--- config.mk ---
export PLATFORM = asap7
export DESIGN_NAME = state_fill_ctrl_flat
export DESIGN_NICKNAME = d
export VERILOG_FILES = /design/src/rtl/state_fill_ctrl_if.sv /design/src/rtl/state_fill_ctrl.sv /design/src/flat_wrapper.sv
export SDC_FILE = /design/constraint.sdc
export NUM_CORES = 1
export LEC_CHECK = 0
export BUFFER_PORTS_ARGS = -buffer_cell BUFx2_ASAP7_75t_R
export CAP_MARGIN = 15
export CORE_MARGIN = 1.5
export CORE_UTILIZATION = 50
export CORNER = BC
export CTS_BUF_LIST = BUFx4_ASAP7_75t_R
export CTS_CLUSTER_SIZE = 25
export DETAILED_ROUTE_END_ITERATION = 10
export PLACE_DENSITY_LB_ADDON = 0.3
export SLEW_MARGIN = 5
export SYNTH_ARGS = -nofsm -noshare
export SYNTH_HDL_FRONTEND = slang
export SYNTH_SLANG_ARGS = --single-unit
--- constraint.sdc ---
# times in ps, capacitances in fF
create_clock -name clk -period 205 [get_ports clk]
set_input_delay 41 -clock clk [delete_from_list [all_inputs] [get_ports clk]]
set_output_delay 41 -clock clk [all_outputs]
set_load 3 [all_outputs]
--- src/rtl/state_fill_ctrl_if.sv ---
// rtl/state_fill_ctrl_if.sv - channel state RAM read port between fill sequencer and RAM arbiter
interface state_fill_ctrl_if #(
  parameter int CH_WIDTH = 5
);
  logic                  ram_req;
  logic                  ram_gnt;
  logic [CH_WIDTH+4:0]   ram_addr;
  logic [31:0]           ram_rdata;

  modport master (
    output ram_req,
    output ram_addr,
    input  ram_gnt,
    input  ram_rdata
  );

  modport slave (
    input  ram_req,
    input  ram_addr,
    output ram_gnt,
    output ram_rdata
  );
endinterface

--- src/rtl/state_fill_ctrl.sv ---
// rtl/state_fill_ctrl.sv - channel state fill sequencer; optional stall timeout under STATE_FILL_TIMEOUT_EN
module state_fill_ctrl #(
  parameter int CH_WIDTH    = 5,
  parameter int NUM_WORDS   = 16,
  parameter int RAM_LATENCY = 1
) (
  input  logic                clk,
  input  logic                rst,
  input  logic                fill_start,
  input  logic [CH_WIDTH-1:0] channel_index,
  input  logic                fill_abort,
  state_fill_ctrl_if.master   bus,
  output logic                fill_busy,
  output logic                fill_enable,
  output logic                state_rd,
  output logic [4:0]          state_addr,
  output logic [31:0]         state_d4rd,
  output logic                fill_done
`ifdef STATE_FILL_TIMEOUT_EN
  ,
  output logic                fill_error
`endif
);

  typedef enum logic [1:0] {
    IDLE  = 2'd0,
    READ  = 2'd1,
    DRAIN = 2'd2,
    DONE  = 2'd3
  } state_t;

  localparam logic [4:0] LAST_OFF = 5'(NUM_WORDS - 1);

  state_t                state;
  logic [CH_WIDTH-1:0]   channel;
  logic [4:0]            offset;
  logic [RAM_LATENCY-1:0] pipe_v;
  logic [4:0]            pipe_off [RAM_LATENCY];
  logic                  grant;
  logic                  upstream_busy;
  logic                  kill;

  assign grant = (state == READ) && bus.ram_req && bus.ram_gnt;

  // The last pipeline stage is the state_rd strobe itself, so a read granted in
  // cycle T strobes in T+RAM_LATENCY; only the earlier stages hold back DRAIN.
  assign state_rd   = pipe_v[RAM_LATENCY-1];
  assign state_addr = pipe_off[RAM_LATENCY-1];

  always_comb begin
    upstream_busy = 1'b0;
    for (int i = 0; i < RAM_LATENCY - 1; i++) begin
      upstream_busy = upstream_busy | pipe_v[i];
    end
  end

`ifdef STATE_FILL_TIMEOUT_EN
  logic [7:0] stall_cnt;
  logic       timeout;

  assign timeout = (state == READ) && bus.ram_req && !bus.ram_gnt && (stall_cnt == 8'd254);
  assign kill    = ((state != IDLE) && fill_abort) || timeout;

  always_ff @(posedge clk) begin
    if (rst) begin
      stall_cnt  <= 8'd0;
      fill_error <= 1'b0;
    end else begin
      fill_error <= timeout;
      if (state != READ || bus.ram_gnt || timeout) begin
        stall_cnt <= 8'd0;
      end else if (bus.ram_req) begin
        stall_cnt <= stall_cnt + 8'd1;
      end
    end
  end
`else
  assign kill = (state != IDLE) && fill_abort;
`endif

  always_ff @(posedge clk) begin
    if (rst) begin
      state        <= IDLE;
      channel      <= '0;
      offset       <= 5'd0;
      pipe_v       <= '0;
      for (int i = 0; i < RAM_LATENCY; i++) begin
        pipe_off[i] <= 5'd0;
      end
      bus.ram_req  <= 1'b0;
      bus.ram_addr <= '0;
      fill_busy    <= 1'b0;
      fill_enable  <= 1'b0;
      fill_done    <= 1'b0;
      state_d4rd   <= 32'd0;
    end else begin
      pipe_v[0]   <= grant;
      pipe_off[0] <= offset;
      for (int i = 1; i < RAM_LATENCY; i++) begin
        pipe_v[i]   <= pipe_v[i-1];
        pipe_off[i] <= pipe_off[i-1];
      end
      // Data of a strobed word is kept even when the fill is aborted that cycle.
      if (state_rd) begin
        state_d4rd <= bus.ram_rdata;
      end
      fill_done <= 1'b0;

      if (kill) begin
        state       <= IDLE;
        pipe_v      <= '0;
        offset      <= 5'd0;
        bus.ram_req <= 1'b0;
        fill_busy   <= 1'b0;
        fill_enable <= 1'b0;
      end else begin
        case (state)
          IDLE: begin
            if (fill_start) begin
              channel      <= channel_index;
              offset       <= 5'd0;
              bus.ram_addr <= {channel_index, 5'd0};
              bus.ram_req  <= 1'b1;
              fill_busy    <= 1'b1;
              fill_enable  <= 1'b1;
              state        <= READ;
            end
          end
          READ: begin
            if (grant) begin
              if (offset == LAST_OFF) begin
                bus.ram_req <= 1'b0;
                state       <= DRAIN;
              end else begin
                offset       <= offset + 5'd1;
                bus.ram_addr <= {channel, offset + 5'd1};
              end
            end
          end
          DRAIN: begin
            if (!upstream_busy) begin
              fill_done <= 1'b1;
              state     <= DONE;
            end
          end
          DONE: begin
            fill_busy   <= 1'b0;
            fill_enable <= 1'b0;
            state       <= IDLE;
          end
          default: state <= IDLE;
        endcase
      end
    end
  end

endmodule
--- src/flat_wrapper.sv ---
// flat-port wrapper written by rule: the top's interface ports become plain ports
module state_fill_ctrl_flat 
#(
  parameter int CH_WIDTH    = 5,
  parameter int NUM_WORDS   = 16,
  parameter int RAM_LATENCY = 1
)
  (clk, rst, fill_start, channel_index, fill_abort, fill_busy, fill_enable, state_rd, state_addr, state_d4rd, fill_done, bus_ram_req, bus_ram_addr, bus_ram_gnt, bus_ram_rdata);
  state_fill_ctrl_if #(.CH_WIDTH(CH_WIDTH)) bus_i ();
  input  logic clk;
  input  logic rst;
  input  logic fill_start;
  input  logic [CH_WIDTH-1:0] channel_index;
  input  logic fill_abort;
  output logic fill_busy;
  output logic fill_enable;
  output logic state_rd;
  output logic [4:0] state_addr;
  output logic [31:0] state_d4rd;
  output logic fill_done;
  output wire logic [$bits(bus_i.ram_req)-1:0] bus_ram_req;
  output wire logic [$bits(bus_i.ram_addr)-1:0] bus_ram_addr;
  input wire logic [$bits(bus_i.ram_gnt)-1:0] bus_ram_gnt;
  input wire logic [$bits(bus_i.ram_rdata)-1:0] bus_ram_rdata;
  assign bus_ram_req = bus_i.ram_req;
  assign bus_ram_addr = bus_i.ram_addr;
  assign bus_i.ram_gnt = bus_ram_gnt;
  assign bus_i.ram_rdata = bus_ram_rdata;
  state_fill_ctrl #(.CH_WIDTH(CH_WIDTH), .NUM_WORDS(NUM_WORDS), .RAM_LATENCY(RAM_LATENCY)) u_core (.clk(clk), .rst(rst), .fill_start(fill_start), .channel_index(channel_index), .fill_abort(fill_abort), .bus(bus_i), .fill_busy(fill_busy), .fill_enable(fill_enable), .state_rd(state_rd), .state_addr(state_addr), .state_d4rd(state_d4rd), .fill_done(fill_done));
endmodule
==> metrics, run 1 <==
global-route wire length before repair=1.41 mm; Post-CTS Setup Bufs=0; Req. time, crit path=243 ps; Cells after Synth=325; syn avg cell area=0.129 um2; largest net degree at the start of global routing=33; DR iter-0 viols=94; outcome=finished clean; total track usage=7.24%; Async S/R FF share, synth=0%; fmax=5510 MHz; Congestion Overflow GR=0; most frequent cells in the layout=93 x BUFx2, 63 x DFFHQNx1, 62 x INVx1; syn_nets=367; I/O Buffers=93; M4 wire len=77 um; CTS buffer count=9; DIE AREA=148 um2; crit path launch type=flop; FF+latch count, synth=63; Power Total=939 uW; Post-Route Utilization=62.8%; share of layout cells above drive strength 1=54.9%; ANT nets after route=0; Worst EP arrival=220 ps; CP cell instances=BUFx6f > NAND2x1 > AOI21x1 > AND2x2 > AO22x1; Worst slew margin=76.0%; Layout area overhead=21.7%; number of synthesis warnings=1; CP max-delay cell=DFFHQNx1; # DRC=0; largest stage delay on the critical path=58 ps; row count=33; uppermost layer routed=M5; multi-input logic area=18.8 um2; Slew Viols, Final=0; Max VDD drop=4.51 mV; final worst path period need=181 ps; leak pwr=0.0341 uW; Root Buffer=BUFx4; final worst-path cycle share=88.5%; RSZ-0062 raised after global routing=no; Setup CP Type=flop to flop; TritonCTS clock tree=built; First-pass DRT Iterations=3; CTS Buffer Depth=2; Syn Std Cell Area=42.0 um2; fin nets=458; Die W=12.2 um; Post-Place Cells=471; Hold Slack=13.9 ps; Reg area=18.4 um2; M2 WL=362 um; Top-Level Pins=94; GP Congestion=0.529; worst-path fanout max=18; Worst-Skew Late Latency=46 ps; number of global-route vias before repair=2957; Setup crit end kind=flop; # setup viols final=0; CP bufs+invs=1; clk_skew=3.02 ps; Worst Max-Slew Pin Slew=76.7 ps; # hold bufs at CTS=0; commonest non-fill, non-tap cell in the layout=BUFx2; routed wire length=876 um; Die Y=12.2 um; H-tree Lvls=3; commonest register cell after synthesis=DFFHQNx1; initial core utilization=51.6%; Max-cap violations=0; Resize count post-CTS=0; via count=3108; dpl hpwl=677 um; Hold Path Class=input pin to flop; routed vias/inst=6.38; M3 Wirelength=390 um; post-synthesis sequential area ratio=43.8%; clk slew on worst S/H paths=16 ps; Setup TNS=0 ps; Final Hold Vio Count=0; Post-Layout Cell Count=487; Filler cells=449; Worst path top cell family by delay=flip-flops; clk sink count=63; Wirelength per Cell=1.80 um; antenna cells=0; core region area=81.3 um2; Synth cell types=31; pwr/cell area=18400 nW/um2
## path summary, 6_finish.rpt
kind,startpoint,endpoint,slack [ps],depth (start not counted)
min,rst,u_core.pipe_off[0][4]$_SDFF_PP0_,14,2
max,u_core.state[1]$_SDFFE_PP0P_,u_core.offset[0]$_SDFFE_PP0P_,24,5
max reg2reg,u_core.state[1]$_SDFFE_PP0P_,u_core.offset[0]$_SDFFE_PP0P_,24,5
min reg2reg,u_core.offset[4]$_SDFFE_PP0P_,u_core.pipe_off[0][4]$_SDFF_PP0_,39,1
## synthesized netlist by cell type (4+ instances only)
cell type	number	area share [%]
DFFHQNx1	63	44
INVx1	62	6.5
OA211x2	45	13
OR2x2	32	6.7
AO21x1	20	4.2
BUFx2	18	3.1
NOR2x1	15	3.1
OA21x2	10	2.4
AND2x2	8	1.7
OA31x2	7	3.6
AND3x1	6	1.3
AND5x1	4	1.1
## cell type report
cell class	count	area share, %
multi-input combinational	174	36.7
sequential	63	36.0
timing repair buffer	104	15.3
inverter	64	5.54
tap	66	3.77
clock buffer	10	2.00
clock inverter	6	0.714
## worst reg2reg max path, stage delays in order, from the launching register on
cell	delay, ps
DFFHQNx1	58
BUFx6f	26
NAND2x1	14
AOI21x1	33
AND2x2	25
AO22x1	17
## layer usage
metal,track usage [%],vias up
M1,-,1258
M4,2.46,55
M5,3.06,0
M6,0,0
M7,0,-
M2,16.9,1587
M3,13.1,208
## cell families after synthesis
kind of cell	share of synthesized area (%)
and+or+nand+nor	17.1
xor gates and xnor gates	1.53
AOI/OAI and AO/OA	26.1
buffers and inverters	11.5
DFF	43.8
## power by group
group / internal (uW) / switching [uW] / total (uW)
sequential: 487 / 7.78 / 495
clock: 126 / 169 / 295
combinational: 72.0 / 77.6 / 150
total: 685 / 254 / 939
## through the flow
step	area [um2]	worst slack, ps
final	51.1	23.5
after CTS	51.1	23.9
after detailed placement	49.7	18.3
after global placement	49.7	21.3
after global routing	51.1	16.5
after floorplan	42.0	29.2
## flip-flops by register name, indices dropped and copies added, names as in the netlist
signal               count
u_core.fill_done         1
u_core.offset            5
u_core.state_rd          1
u_core.state             2
u_core.pipe_off          5
u_core.bus.ram_addr     10
u_core.state_d4rd       32
u_core.fill_busy         1
u_core.channel           5
u_core.bus.ram_req       1
No activity file was read; power rests on OpenSTA's default activity.
==> run 2, diff against run 1 <==
==> constraint.sdc (replaced) <==
# times in ps, capacitances in fF
create_clock -name clk -period 205 [get_ports clk]
set_input_delay 10.25 -clock clk [delete_from_list [all_inputs] [get_ports clk]]
set_output_delay 10.25 -clock clk [all_outputs]
set_load 3 [all_outputs]
==> run 2 against run 1 <==
  * Sequential share of layout area down 1.6 points
  * Critical path depth down 1
  * Setup slack worse by 4.3 ps
  * Non-clock buffer count increased by 32
  * Utilization grew 2.9 points
  * Power up 2.3%
  * Via count up 6.3%
  * Fmax is 2.3% lower
  * Clock-buffer cell count is 1 higher
  * Clock skew is 0.15 ps lower
  * Global-route usage grew 0.18 points
  * Cell count is 6.6% higher
  * Critical endpoint is now u_core.bus.ram_addr[0]$_SDFFE_PP0P_
  * Largest cell class unchanged
==> metrics, run 2 (same netlist as run 1, synthesis figures left out) <==
Hold Path Class=input pin to flop (unchanged); most frequent cells in the layout=124 x BUFx2, 63 x DFFHQNx1, 62 x INVx1 (was 93 x BUFx2, 63 x DFFHQNx1, 62 x INVx1); share of layout cells above drive strength 1=58.1% (was 54.9%); Slew Viols, Final=0 (unchanged); post-place setup slack=17.7 ps (was 18.3 ps); initial core utilization=51.6% (unchanged); Hold Slack=1.66 ps (was 13.9 ps); worst-path fanout max=10 (was 18); leak pwr=0.0356 uW (was 0.0341 uW); # DRC=0 (unchanged); post-route cell area=53.4 um2 (was 51.1 um2); DR iter-0 viols=123 (was 94); CTS buffer count=9 (unchanged); Die Y=12.2 um (unchanged); Largest register FFs=32 (unchanged); CP bufs+invs=0 (was 1); Wirelength per Cell=1.77 um (was 1.80 um); Root Buffer=BUFx4 (unchanged); Filler cells=458 (was 449); H-tree Lvls=3 (unchanged); Die W=12.2 um (unchanged); CP cell instances=NOR3x1 > AND5x1 > OR3x1 > AO32x1 (was BUFx6f > NAND2x1 > AOI21x1 > AND2x2 > AO22x1); Worst path top cell family by delay=simple AND/OR/NAND/NOR gates (was flip-flops); top flop regs=u_core.state_d4rd (32), u_core.bus.ram_addr (10) (unchanged); Setup crit end kind=flop (unchanged); Resize count post-CTS=0 (unchanged); Worst EP arrival=223 ps (was 220 ps); Max VDD drop=4.94 mV (was 4.51 mV); Reg2Reg Depth=4 (was 5); clk sink count=63 (unchanged); Critical path origin=u_core.offset[0]$_SDFFE_PP0P_ (was u_core.state[1]$_SDFFE_PP0P_); global-route wire length before repair=1.44 mm (was 1.41 mm); WP depth=4 (was 5); Top-Level Pins=94 (unchanged); Power Total=961 uW (was 939 uW); total track usage=7.42% (was 7.24%); CTS Buffer Depth=2 (unchanged); largest net degree at the start of global routing=47 (was 33); Layout area overhead=27.2% (was 21.7%); ANT nets after route=0 (unchanged); fmax=5380 MHz (was 5510 MHz); pwr/cell area=18000 nW/um2 (was 18400 nW/um2); Congestion Overflow GR=0 (unchanged); clk_skew=2.87 ps (was 3.02 ps); Setup CP Type=flop to flop (unchanged); largest stage delay on the critical path=60 ps (was 58 ps); Req. time, crit path=242 ps (was 243 ps); Worst-Skew Late Latency=46 ps (about the same); RSZ-0062 raised after global routing=no (unchanged); DIE AREA=148 um2 (unchanged); crit path launch type=flop (unchanged); # setup viols final=0 (unchanged); dpl hpwl=675 um (was 677 um); final worst slack=19.2 ps (was 23.5 ps); multi-input logic area=18.8 um2 (unchanged); CP max-delay cell=AND5x1 (was DFFHQNx1); reg2reg setup slack=19 ps (was 24 ps); final worst path period need=186 ps (was 181 ps); antenna cells=0 (unchanged); final worst-path cycle share=90.6% (was 88.5%); fin nets=490 (was 458); row count=33 (unchanged); Final Hold Vio Count=0 (unchanged); routed vias/inst=6.37 (was 6.38); Setup TNS=0 ps (unchanged); Worst setup endpoint=u_core.bus.ram_addr[0]$_SDFFE_PP0P_ (was u_core.offset[0]$_SDFFE_PP0P_); First-pass DRT Iterations=4 (was 3); Biggest register=u_core.state_d4rd (unchanged); M4 wire len=72 um (was 77 um); Worst Max-Slew Pin Slew=106 ps (was 76.7 ps); via count=3305 (was 3108); routed wire length=919 um (was 876 um); M2 WL=376 um (was 362 um); Reg2Reg Launch Point=u_core.offset[0]$_SDFFE_PP0P_ (was u_core.state[1]$_SDFFE_PP0P_); GP Congestion=0.536 (was 0.529); placed cell area=49.7 um2 (about the same); number of global-route vias before repair=2948 (was 2957); clk slew on worst S/H paths=16 ps (about the same); Reg area=18.4 um2 (unchanged); Max-cap violations=0 (unchanged); outcome=finished clean (unchanged); reg-to-reg critical path endpoint=u_core.bus.ram_addr[0]$_SDFFE_PP0P_ (was u_core.offset[0]$_SDFFE_PP0P_); I/O Buffers=93 (unchanged); TritonCTS clock tree=built (unchanged); Worst slew margin=66.8% (was 76.0%); commonest non-fill, non-tap cell in the layout=BUFx2 (unchanged); M3 Wirelength=425 um (was 390 um); core region area=81.3 um2 (unchanged)
run 2: cell types whose count changed in the layout (fill, tap and decap cells not counted), sizes merged:
cell	before	now
BUF	114	147
INV	70	69
run 2: through the flow:
stage	util, %	std cells
final	65.7	519
after global routing	65.7	519
after CTS	64.1	501
after detailed placement	61.1	472
after global placement	61.1	472
after floorplan	-	325
run 2: worst min path at each step:
| stage | start | endpoint | slack, ps | cells past startpoint |
|---|---|---|---|---|
| 6_report | bus_ram_rdata[21] | u_core.state_d4rd[21]$_SDFFE_PP0P_ | 2 | 3 |
| 5_1_grt | bus_ram_rdata[14] | u_core.state_d4rd[14]$_SDFFE_PP0P_ | -0.4 | 3 |
| 4_1_cts | bus_ram_rdata[18] | u_core.state_d4rd[18]$_SDFFE_PP0P_ | 0.5 | 3 |
| 3_5_place_dp | channel_index[0] | u_core.channel[0]$_SDFFE_PP0P_ | 34 | 2 |
| 3_3_place_gp | channel_index[4] | u_core.channel[4]$_SDFFE_PP0P_ | 34 | 2 |
| 2_1_floorplan | channel_index[0] | u_core.channel[0]$_SDFFE_PP0P_ | 21 | 1 |
run 2: what timing repair did:
item,CTS,global route
endpoints found under the hold margin,12,18
hold buffers,13,18
setup endpoints to repair,0,0
setup buffers,0,0
run 2: worst reg2reg max path: cells and delay by family (launching register included):
kind | cells | stage delay (ps)
compound gates | 1 | 19
simple gates | 3 | 110
flops | 1 | 49
run 2: layout make-up:
| type | count | area share (%) |
|---|---|---|
| Clock buffer | 11 | 2.10 |
| Timing Repair Buffer | 136 | 18.9 |
| Sequential cell | 63 | 34.4 |
| Clock inverter | 5 | 0.573 |
| Multi-Input combinational cell | 174 | 35.1 |
| Tap cell | 66 | 3.60 |
| Inverter | 64 | 5.30 |
run 2: where the power goes:
group	switching (uW)	total, uW	internal, uW	leakage, uW
combinational	81.4	163	81.6	0.0243
clock	167	303	136	0.00102
sequential	7.81	495	487	0.0103
total	256	961	705	0.0356
run 2: layer usage:
| metal | up-vias | part of all wire [%] | global-route usage, % |
|---|---|---|---|
| M7 | - | 0 | 0 |
| M6 | 0 | 0 | 0 |
| M5 | 0 | 4.8 | 3.36 |
| M4 | 55 | 7.8 | 2.38 |
| M3 | 192 | 46 | 13.6 |
| M2 | 1736 | 41 | 17.1 |
| M1 | 1322 | - | - |
==> run 3, diff against run 2 <==
--- a/config.mk
+++ b/config.mk
@@ -7,8 +7,10 @@
 export LEC_CHECK = 0
 export BUFFER_PORTS_ARGS = -buffer_cell BUFx2_ASAP7_75t_R
 export CAP_MARGIN = 15
+export CELL_PAD_IN_SITES_DETAIL_PLACEMENT = 1
+export CELL_PAD_IN_SITES_GLOBAL_PLACEMENT = 2
 export CORE_MARGIN = 1.5
-export CORE_UTILIZATION = 50
+export CORE_UTILIZATION = 34
 export CORNER = BC
 export CTS_BUF_LIST = BUFx4_ASAP7_75t_R
 export CTS_CLUSTER_SIZE = 25
==> constraint.sdc (replaced) <==
# times in ps, capacitances in fF
create_clock -name clk -period 180 [get_ports clk]
set_input_delay 9 -clock clk [delete_from_list [all_inputs] [get_ports clk]]
set_output_delay 9 -clock clk [all_outputs]
set_load 3 [all_outputs]
==> run 3 against run 2 <==
  * Utilization decreased by 19 points
  * Setup slack got worse by 14 ps
  * Fmax increased by 6.4%
  * Power increased by 13%
  * Cell count increased by 7.3%
==> metrics, run 3 (same netlist as run 1, synthesis figures left out) <==
outcome=finished clean (unchanged); Req. time, crit path=214 ps (was 242 ps); fmax=5730 MHz (was 5380 MHz); Internal=798 uW (was 705 uW); final worst-path cycle share=97.0% (was 90.6%); Biggest register=u_core.state_d4rd (unchanged); top flop regs=u_core.state_d4rd (32), u_core.bus.ram_addr (10) (unchanged); multi-input logic area=18.8 um2 (unchanged); CTS Buffer Depth=2 (unchanged); Wirelength per Cell=1.93 um (was 1.77 um); Reg2Reg Depth=5 (was 4); crit path launch type=flop (unchanged); placed cell area=51.3 um2 (was 49.7 um2); Max-cap violations=0 (unchanged); Hold Path Class=input pin to flop (unchanged); Seq pwr share=52.0% (was 51.5%); row count=40 (was 33); fin nets=517 (was 490); Reg2Reg Launch Point=u_core.offset[1]$_SDFFE_PP0P_ (was u_core.offset[0]$_SDFFE_PP0P_); Min-Delay Endpoint=u_core.bus.ram_req$_SDFFE_PP0P_ (was u_core.state_d4rd[21]$_SDFFE_PP0P_); M3 Wirelength=491 um (was 425 um); initial core utilization=35.1% (was 51.6%); Layout area overhead=33.1% (was 27.2%); Reg area=18.4 um2 (unchanged); dpl hpwl=775 um (was 675 um); largest stage delay on the critical path=50 ps (was 60 ps); CP max-delay cell=DFFHQNx1 (was AND5x1); GP Congestion=0.541 (was 0.536); Power Total=1090 uW (was 961 uW); Sw Pwr=288 uW (was 256 uW); M4 wire len=78 um (was 72 um); Filler cells=832 (was 458); uppermost layer routed=M5 (unchanged); Max VDD drop=8.17 mV (was 4.94 mV); Die W=14.1 um (was 12.2 um); Worst-Skew Late Latency=46 ps (about the same); Setup CP Type=flop to flop (unchanged); DR iter-0 viols=42 (was 123); Top-Level Pins=94 (unchanged); commonest non-fill, non-tap cell in the layout=BUFx2 (unchanged); # DRC=0 (unchanged); reg2reg setup slack=5 ps (was 19 ps); Hold Startpoint=rst (was bus_ram_rdata[21]); M2 WL=460 um (was 376 um); Die Y=14.1 um (was 12.2 um); Post-CTS Setup Bufs=0 (unchanged); routed wire length=1.08 mm (was 919 um); pwr/cell area=19400 nW/um2 (was 18000 nW/um2); clock share of power=29.3% (was 31.5%); largest net degree at the start of global routing=47 (unchanged); most frequent cells in the layout=140 x BUFx2, 63 x DFFHQNx1, 62 x INVx1 (was 124 x BUFx2, 63 x DFFHQNx1, 62 x INVx1); CTS buffer count=9 (unchanged); leak pwr=0.0376 uW (was 0.0356 uW); First-pass DRT Iterations=3 (was 4); total track usage=6.77% (was 7.42%); Slew Viols, Final=0 (unchanged); Sw Ratio=26.5% (was 26.7%); Logic pwr share=18.8% (was 17.0%); reg-to-reg critical path endpoint=u_core.bus.ram_addr[1]$_SDFFE_PP0P_ (was u_core.bus.ram_addr[0]$_SDFFE_PP0P_); Worst Max-Slew Pin Slew=98.4 ps (was 106 ps); Setup TNS=0 ps (unchanged); core region area=120 um2 (was 81.3 um2); CP cell instances=OR4x2 > OA211x2 > BUFx3 > AO21x1 > AOI221x1 (was NOR3x1 > AND5x1 > OR3x1 > AO32x1); clk sink count=63 (unchanged); DIE AREA=199 um2 (was 148 um2); Congestion Overflow GR=0 (unchanged); RSZ-0062 raised after global routing=no (unchanged); global-route wire length before repair=1.69 mm (was 1.44 mm); Final Hold Vio Count=0 (unchanged); antenna cells=0 (unchanged); Worst EP arrival=209 ps (was 223 ps); clk_skew=2.42 ps (was 2.87 ps); clk slew on worst S/H paths=15 ps (was 16 ps); ANT nets after route=0 (unchanged); H-tree Lvls=3 (unchanged); # setup viols final=0 (unchanged); final worst path period need=175 ps (was 186 ps); Largest register FFs=32 (unchanged); Worst slew margin=69.2% (was 66.8%); TritonCTS clock tree=built (unchanged); via count=3417 (was 3305); Hold Slack=2.82 ps (was 1.66 ps); worst-path fanout max=5 (was 10); Root Buffer=BUFx4 (unchanged); routed vias/inst=6.13 (was 6.37); I/O Buffers=93 (unchanged); post-route cell area=55.9 um2 (was 53.4 um2); share of layout cells above drive strength 1=60.2% (was 58.1%); Hold Crit Depth=4 (was 3); number of global-route vias before repair=3367 (was 2948); Setup crit end kind=flop (unchanged)
run 3: cell types whose count changed in the layout (fill, tap and decap cells not counted):
| cell | delta |
|---|---|
| BUFx2 | +16 |
| BUFx3 | +8 |
| BUFx4 | -1 |
| BUFx6f | +3 |
| INVx2 | -1 |
| INVx3 | -1 |
run 3: worst max path at each step:
stage                                                to                          start  slack [ps]  cells after the start
global placement    u_core.bus.ram_addr[2]$_SDFFE_PP0P_  u_core.offset[1]$_SDFFE_PP0P_           5                      4
CTS                 u_core.bus.ram_addr[1]$_SDFFE_PP0P_  u_core.offset[1]$_SDFFE_PP0P_           7                      5
floorplan           u_core.bus.ram_addr[2]$_SDFFE_PP0P_  u_core.offset[2]$_SDFFE_PP0P_           4                      5
finish              u_core.bus.ram_addr[1]$_SDFFE_PP0P_  u_core.offset[1]$_SDFFE_PP0P_           5                      5
detailed placement  u_core.bus.ram_addr[2]$_SDFFE_PP0P_  u_core.offset[1]$_SDFFE_PP0P_           2                      4
global route        u_core.bus.ram_addr[1]$_SDFFE_PP0P_  u_core.offset[1]$_SDFFE_PP0P_           2                      5
run 3: metrics by stage:
| step | cells | setup slack [ps] | utilization, % |
|---|---|---|---|
| after global placement | 497 | 4.54 | 42.9 |
| after detailed placement | 497 | 1.61 | 42.9 |
| after CTS | 555 | 6.89 | 46.6 |
| after floorplan | 325 | 4.16 | - |
| final | 557 | 5.34 | 46.7 |
| after global routing | 557 | 2.32 | 46.7 |
run 3: power by group through the flow:
stage                     clock network [uW]  registers, uW  logic (uW)
after global routing                     345            565         214
after global placement                     0            582         181
after CTS                                328            565         204
after detailed placement                   0            583         181
final                                    318            564         204
after floorplan                            0            581         126
run 3: worst max-delay path: cells and delay by family, from the launching register on:
kind	cells	cell delay, ps
compound gates	3	54
buf+inv	1	16
flops	1	50
simple gates	1	42
run 3: layer usage:
layer	up-vias	GRT usage (%)
M1	1373	-
M2	1814	15.1
M3	173	13.0
M4	57	2.22
M5	0	2.80
M6	0	0
M7	-	0
run 3: final cells by class:
type | count | area share [%]
clock buffers | 10 | 1.83
clock inverters | 3 | 0.313
inverters | 64 | 5.06
multi-input cells | 174 | 33.6
flip-flops and latches | 63 | 32.9
well taps | 80 | 4.17
repair buffers | 163 | 22.2
run 3: repair_timing:
item,4_1_cts,5_1_grt
setup endpoints to repair,0,0
resized for setup,0,0
endpoints found under the hold margin,41,2
hold buffers,45,2
